$ cat config.mk
export PLATFORM = ihp-sg13g2
export DESIGN_NAME = csr_access_ctrl
export DESIGN_NICKNAME = d
export VERILOG_FILES = /design/src/rtl/csr_access_ctrl.sv
export SDC_FILE = /design/constraint.sdc
export NUM_CORES = 1
export LEC_CHECK = 0
export CORE_ASPECT_RATIO = 0.75
export CORE_UTILIZATION = 35
export CTS_BUF_LIST = sg13g2_buf_8
export CTS_CLUSTER_DIAMETER = 60
export DETAILED_ROUTE_END_ITERATION = 10
export DONT_BUFFER_PORTS = 1
export SLEW_MARGIN = 5
export SYNTH_ARGS = -nofsm -noshare
export SYNTH_HDL_FRONTEND = slang
export SYNTH_SLANG_ARGS = --single-unit
$ cat constraint.sdc
create_clock -name clock -period 1.4 [get_ports clock]
set_input_delay 0.07 -clock clock [delete_from_list [all_inputs] [get_ports clock]]
set_output_delay 0.07 -clock clock [all_outputs]
set_load 0.1 [all_outputs]
$ cat src/rtl/csr_access_ctrl.sv
// Zicsr access sequencer: arbitrates pipeline/debug ports and performs
// read-modify-write onto a single-port CSR file.
module csr_access_ctrl #(
  parameter int unsigned MAX_DBG_STREAK = 4
) (
  input  logic        clock,
  input  logic        reset_n,
  input  logic        pl_req_valid,
  output logic        pl_req_ready,
  input  logic [11:0] pl_csr_num,
  input  logic [2:0]  pl_funct3,
  input  logic [31:0] pl_src,
  input  logic        pl_src_is_x0,
  output logic        pl_resp_valid,
  output logic [31:0] pl_resp_rdata,
  output logic        pl_resp_illegal,
  input  logic        dbg_req_valid,
  output logic        dbg_req_ready,
  input  logic [11:0] dbg_csr_num,
  input  logic        dbg_write,
  input  logic [31:0] dbg_wdata,
  output logic        dbg_resp_valid,
  output logic [31:0] dbg_rdata,
  output logic        dbg_illegal,
  output logic [11:0] csr_num,
  output logic        read_csr,
  input  logic [31:0] read_value,
  output logic        write_csr,
  output logic [2:0]  write_function,
  output logic [31:0] write_value,
  input  logic        illegal_instr_exception
);

  localparam logic [1:0] S_IDLE  = 2'd0;
  localparam logic [1:0] S_READ  = 2'd1;
  localparam logic [1:0] S_WRITE = 2'd2;
  localparam logic [1:0] S_RESP  = 2'd3;
  localparam logic [3:0] STREAK_MAX = 4'(MAX_DBG_STREAK);

  logic [1:0]  state;
  logic [3:0]  streak;
  logic        own_dbg;
  logic [11:0] num_q;
  logic [2:0]  f3_q;
  logic [31:0] src_q;
  logic [31:0] old_q;
  logic        x0_q;
  logic        dw_q;
  logic        fault_q;
  logic        ill_q;

  logic        idle;
  logic        streak_max;
  logic        dbg_win;
  logic        pl_win;
  logic [31:0] new_val;
  logic        wr_need;
  logic        bad_f3;
  logic        illegal;

  assign idle       = (state == S_IDLE);
  assign streak_max = (streak == STREAK_MAX);
  assign dbg_win    = dbg_req_valid &&
                      !(streak_max && pl_req_valid);
  assign pl_win     = pl_req_valid && !dbg_win;

  assign dbg_req_ready = idle && dbg_win;
  assign pl_req_ready  = idle && pl_win;

  always_comb begin
    new_val = src_q;
    wr_need = 1'b1;
    bad_f3  = 1'b0;
    if (own_dbg) begin
      wr_need = dw_q;
    end else begin
      unique case (1'b1)
        (f3_q inside {3'b001, 3'b101}): ;
        (f3_q inside {3'b010, 3'b110}): begin
          new_val = old_q | src_q;
          wr_need = !x0_q;
        end
        (f3_q inside {3'b011, 3'b111}): begin
          new_val = old_q & ~src_q;
          wr_need = !x0_q;
        end
        default: bad_f3 = 1'b1;
      endcase
    end
    // top two address bits 11 mark the read-only CSR space
    illegal = fault_q || bad_f3 ||
              (wr_need && (num_q[11:10] == 2'b11));
  end

  assign read_csr       = (state == S_READ);
  assign write_csr      = (state == S_WRITE) &&
                          wr_need && !illegal;
  assign csr_num        = (read_csr || state == S_WRITE) ?
                          num_q : 12'd0;
  assign write_value    = write_csr ? new_val : 32'd0;
  assign write_function = 3'b001;

  assign pl_resp_valid   = (state == S_RESP) && !own_dbg;
  assign pl_resp_rdata   = pl_resp_valid ? old_q : 32'd0;
  assign pl_resp_illegal = pl_resp_valid && ill_q;
  assign dbg_resp_valid  = (state == S_RESP) && own_dbg;
  assign dbg_rdata       = dbg_resp_valid ? old_q : 32'd0;
  assign dbg_illegal     = dbg_resp_valid && ill_q;

  always_ff @(posedge clock or negedge reset_n) begin
    if (!reset_n) begin
      state   <= S_IDLE;
      streak  <= 4'd0;
      own_dbg <= 1'b0;
      num_q   <= 12'd0;
      f3_q    <= 3'd0;
      src_q   <= 32'd0;
      old_q   <= 32'd0;
      x0_q    <= 1'b0;
      dw_q    <= 1'b0;
      fault_q <= 1'b0;
      ill_q   <= 1'b0;
    end else begin
      unique case (state)
        S_IDLE: begin
          if (dbg_req_ready || pl_req_ready) begin
            state   <= S_READ;
            own_dbg <= dbg_req_ready;
            num_q   <= dbg_req_ready ? dbg_csr_num : pl_csr_num;
            src_q   <= dbg_req_ready ? dbg_wdata : pl_src;
            f3_q    <= pl_funct3;
            x0_q    <= pl_src_is_x0;
            dw_q    <= dbg_write;
          end
        end
        S_READ: begin
          old_q   <= read_value;
          fault_q <= illegal_instr_exception;
          state   <= S_WRITE;
        end
        S_WRITE: begin
          ill_q <= illegal;
          state <= S_RESP;
        end
        default: state <= S_IDLE;
      endcase
      if (!pl_req_valid || pl_req_ready) begin
        streak <= 4'd0;
      end else if (dbg_req_ready && !streak_max) begin
        streak <= streak + 4'd1;
      end
    end
  end

endmodule
# Word-level counts from Yosys, hierarchy flattened

Index checks and enable logic that the tools add are counted.

Memories: 0
Memory bits (writable): 0
Bits of input ports: 130
Register bits after elaboration: 90
Output and inout port bits: 119
Latch bits: 0
Bits in read-only memories: 0
Word-level logic and storage cells: 80

$mul: 0
Add/sub/neg operators: 1
Shift-type cells: 0
Bitwise operators: 3
Equality and inequality tests: 12
Div/mod/pow operators: 0
$lt $le $gt $ge: 0
Reduce and logical (&&, ||, !) cells: 31
Muxes and demuxes: 22

Operators with widths:

| cell                                                   | number |
|---|---|
| two-way mux 32 bit                                     | 8 |
| AND 32 bit                                             | 1 |
| inverter 32 bit                                        | 1 |
| bitwise OR 32 bit                                      | 1 |
| two-way mux 12 bit                                     | 2 |
| logical AND 1 bit                                      | 13 |
| equality test 3 bit (second input constant)            | 3 |
| two-way mux 1 bit                                      | 8 |
| two-way mux 4 bit                                      | 2 |
| nonzero test 2 bit                                     | 4 |
| zero test 1 bit                                        | 7 |
| equality test 2 bit (second input constant)            | 3 |
| equality test 3 x 2 -> 1 bit (second input constant)   | 2 |
| case mux 2 bit (3 select lines)                        | 1 |
| logical OR 1 bit                                       | 5 |
| adder 4 x 1 -> 4 bit (second input constant)           | 1 |
| equality test 4 x 3 -> 1 bit (second input constant)   | 1 |
| equality test 3 x 1 -> 1 bit (second input constant)   | 1 |
| equality test 2 x 1 -> 1 bit (second input constant)   | 1 |
| zero test 2 bit                                        | 1 |
| two-way mux 2 bit                                      | 1 |
| inequality test 2 x 1 -> 1 bit (second input constant) | 1 |
| AND reduction 2 bit                                    | 1 |

# Depth between registers and ports, before layout

Depth after elaboration: 11
Gate-level depth with buffers: 8
Depth with buffers taken out: 4

# Worst setup path after synthesis

No wires, ideal clock.

Path kind: register -> output
Start point: register own_dbg
End point: output write_value[10]
Buffers on the path: 4
Data required time: 1.330 ns
Stages on the path, launching flop included: 9
Arrival: 1.353 ns
Setup slack: -0.023 ns
Cell sequence: dfrbpq_1 buf_8 nor2b_1 buf_4 a22oi_1 nand3_1 buf_4 buf_4 nor2_1

Longest elaborated chain between the ends: 6
Elaborated cells on any way between the ends: 10
Classes of those cells: mux: 4; reduce/logical: 6

RTL lines:

| what                                                         | line   | RTL |
|---|---|---|
| from (decl)                                                  | 42     | `logic own_dbg;` |
| from (signal assigned)                                       | 128    | `own_dbg <= dbg_req_ready;` |
| two-way mux 1 bit                                            | 74     | `if (own_dbg) begin` |
| logical OR 1 bit / logical AND 1 bit (equally long branches) | 91, 92 |  |
| logical OR 1 bit                                             | 91     | `illegal = fault_q \|\| bad_f3 \|\|` |
| zero test 1 bit                                              | 97     | `wr_need && !illegal;` |
| logical AND 1 bit                                            | 97     |  |
| two-way mux 32 bit *                                         | 100    | `assign write_value = write_csr ? new_val : 32'd0;` |
| to (decl)                                                    | 30     | `output logic [31:0] write_value,` |

Mark *: on every way between the ends. The rest lies on a longest branch, timed or not.

# Worst setup path in the final report

Start point: register state[0]
End point: output write_value[5]

Longest elaborated chain between the ends: 4

RTL lines:

| what                   | line | RTL |
|---|---|---|
| from (decl)            | 40   | `logic [1:0] state;` |
| from (signal assigned) | 112  | `state <= S_IDLE;` |
| from (signal assigned) | 127  | `state <= S_READ;` |
| from (signal assigned) | 139  | `state <= S_WRITE;` |
| equality test 2 bit    | 96   | `assign write_csr = (state == S_WRITE) &&` |
| logical AND 1 bit      | 96   |  |
| logical AND 1 bit      | 97   |  |
| two-way mux 32 bit     | 100  |  |

Every way passes these cells.

==> reports/qor.csv <==
stage;metric;value;unit
critical_path;CP startpoint;state[0]$_DFFE_PN0P_;
die;initial core utilization;0.362;
clock_tree;Root Buffer;buf_8;
status;outcome;complete, but fails checks;
clock_tree;Num CTS Buffers;17;
sta;Setup Viol. Count Final;0;
global_routing;first-pass GRT wire length;43800;um
synth;post-synthesis register bit count;89;
sta;Slew headroom;0.799;
sta;clk_skew;4.25;ps
critical_path;critical path cell sequence;nand2b_1 -> nor3_2 -> nand3_1 -> buf_4 -> buf_8 -> buf_16 -> buf_16 -> nor2_2 -> buf_8;
routing;drt initial violations;399;
cells_and_area;Final nets;1018;
critical_path;Worst path depth;9;
die;TAP cells;0;
synth;register area share after synthesis;0.476;
critical_path;critical-path cell with the highest stage delay;dfrbpq_2;
clock_tree;Worst-path clk slew;30;ps
global_routing;initial antenna violation count;0;
critical_path;reg2reg path depth;6;
min_path;HP Start;pl_req_valid;
clock_tree;Clock Sinks;89;
synth;top_reg_cell synth;dfrbpq_1;
critical_path;critical path's largest stage delay;210;ps
synth;synth warn;1;
critical_path;FF-to-FF End;src_q[8]$_DFFE_PN0P_;
clock_tree;Clock Tree Buf Depth;2;
synth;Avg Synthesized Cell Area;15.9;um^2
place;RD Place Congestion;0.622;
cells_and_area;Area Growth Syn to Fin;59.4;%
place;Placed Area;0.0114;mm^2
cells_and_area;commonest non-fill, non-tap cell in the layout;dlygate4sd3_1;
clock_tree;H-tree depth;4;
cells_and_area;Fill cells;1253;
die;area of the core;0.0253;mm^2
die;die extent in y;175;um
routing;Vias/cell;6.01;
power_and_ir_drop;PD cells;1110;mW/mm^2
job;Max-Cap Viols;0;
critical_path;reg-to-reg startpoint;streak[2]$_DFFE_PN0P_;
clock_tree;CTS tree;built;
sta;final hold violation count;0;
global_routing;largest net degree at the start of global routing;35;
power_and_ir_drop;Power, Total;16.2;mW
routing;DRC;0;
synth;Unique masters post-synth;31;
die;total die area;0.0389;mm^2
clock_tree;worst skew pair latency;230;ps
critical_path;crit start category;flip-flop;
min_path;Min-Delay Path Class;in -> reg;
critical_path;crit path capture type;output port;
status;violated checks;max-fanout violations;
die;FP Rows;36;
routing;Pre-Repair DR Iteration Count;5;
sta;final worst path period share;0.984;
die;IO Count;249;
critical_path;Critical path destination;write_value[5];
synth;Mapped Cells;575;
cells_and_area;ANT cells;0;
sta;max-fanout violation count;3;
critical_path;flop-to-flop setup slack;50;ps
critical_path;worst endpoint required time;1330;ps
routing;vias;5368;
critical_path;CP Class;reg -> out;
synth;Mapped Area;0.00916;mm^2
cells_and_area;layout cell share with drive strength beyond 1;0.235;
sta;Final Max Slew Viols;0;
cells_and_area;most frequent cells in the layout;dlygate4sd3_1 (135), buf_8 (111), inv_1 (101), dfrbpq_1 (86), and2_1 (76);
global_routing;gr usage total;0.102;
place;number of port buffers;0;
routing;post-route ant nets;0;
critical_path;Crit Path Max Fanout;8;
sta;Period minus WS final;1380;ps
sta;Max Clock Freq;0.726;GHz
die;Die Wd;222;um
critical_path;CP arrival;1310;ps
sta;unrepaired setup endpoints after global routing;true;
cells_and_area;Finished Cell Area;0.0146;mm^2
global_routing;gr ovfl total;0;
critical_path;CP delay by family, top;buffers and inverters;
place;hpwl dp;20400;um
global_routing;via count of the first global-routing pass;5433;
routing;Routed WL;31100;um
power_and_ir_drop;Worst VDD drop;14000;uV
sta;Slew @ Worst Pin;504;ps
critical_path;WP buf/inv;5;
routing;mean routed wirelength per cell;34.9;um
power_and_ir_drop;Leakage;850;nW
cell families after synthesis:
logic type / Yosys count / share of synthesized area
XOR/XNOR: 1 / 0.00158
AO/OA/AOI/OAI: 89 / 0.122
multiplexers: 36 / 0.0713
flip-flops: 89 / 0.476
buffers and inverters: 139 / 0.125
AND/OR/NAND/NOR: 219 / 0.203
other: 2 / 0.00158
layer usage:
layer,global-route usage,vias to the layer above,routed length [um]
Metal5,0,-,13
Metal4,0.0101,4,2160
Metal3,0.155,266,12900
Metal2,0.252,2515,16000
Metal1,-,2583,-
worst min-delay path by stage:
| stage | endpoint | slack [ps] | depth (start not counted) |
|---|---|---|---|
| final | own_dbg$_DFFE_PN0P_ | 50 | 2 |
| after CTS | src_q[29]$_DFFE_PN0P_ | 1 | 0 |
| after floorplan | streak[2]$_DFFE_PN0P_ | 160 | 2 |
| after global placement | streak[2]$_DFFE_PN0P_ | 160 | 2 |
| after detailed placement | streak[2]$_DFFE_PN0P_ | 170 | 2 |
| after global routing | own_dbg$_DFFE_PN0P_ | 40 | 2 |
where the power goes:
part | internal (mW) | switching (mW)
combinational | 3.34 | 5.54
clock | 0.899 | 0.670
sequential | 5.06 | 0.693
total | 9.30 | 6.90
registers in the layout, indices dropped and copies added, names as in the netlist:
signal	flops
old_q	32
fault_q	1
state	2
ill_q	1
own_dbg	1
streak	4
src_q	32
f3_q	2
dw_q	1
num_q	12
x0_q	1
layout make-up:
class,count,area (um^2),area share
Inverter,94,512,0.0350
Timing Repair Buffer,338,5520,0.378
Clock buffer,17,401,0.0275
Multi-Input combinational cell,345,3750,0.257
Tie cell,3,21.8,0.00149
Sequential cell,89,4370,0.299
Clock inverter,7,38.1,0.00261
repair_timing:
| item | CTS | global route |
|---|---|---|
| resized for setup | 22 | 39 |
| setup endpoints to repair | 55 | 74 |
| setup buffers | 3 | 15 |
| pin swaps | 2 | 25 |
| endpoints found under the hold margin | 104 | 5 |
| hold buffers | 132 | 4 |
| cloned | 0 | 0 |
per-stage QoR:
step                worst slack [ps]  setup TNS (ps)  utilization  hold slack (ps)  std cells
detailed placement               115               0        0.451              168        707
floorplan                      -22.6            -653            -              157        576
global placement                 155               0        0.451              163        707
global route                   -98.0           -1780        0.576             37.8        893
finish                          22.6               0        0.576             53.3        893
CTS                            -33.8            -414        0.558             1.24        866
cells in the mapped netlist (3+ instances only):
master    instances  area (um^2)
o21ai_1           4         36.3
nand2_1           8         58.1
buf_4             7          102
buf_2            15          136
a221oi_1         44          639
buf_1             9         65.3
a22oi_1          35          380
inv_1            94          512
and3_1            3         38.1
dfrbpq_1         89         4360
nor3_1            4         36.3
nor2b_1          34          308
nor2_1           81          588
buf_8            14          330
mux2_1           36          653
a21oi_1           4         36.3
and2_1           77          699
(Power assumes the default switching activity.)
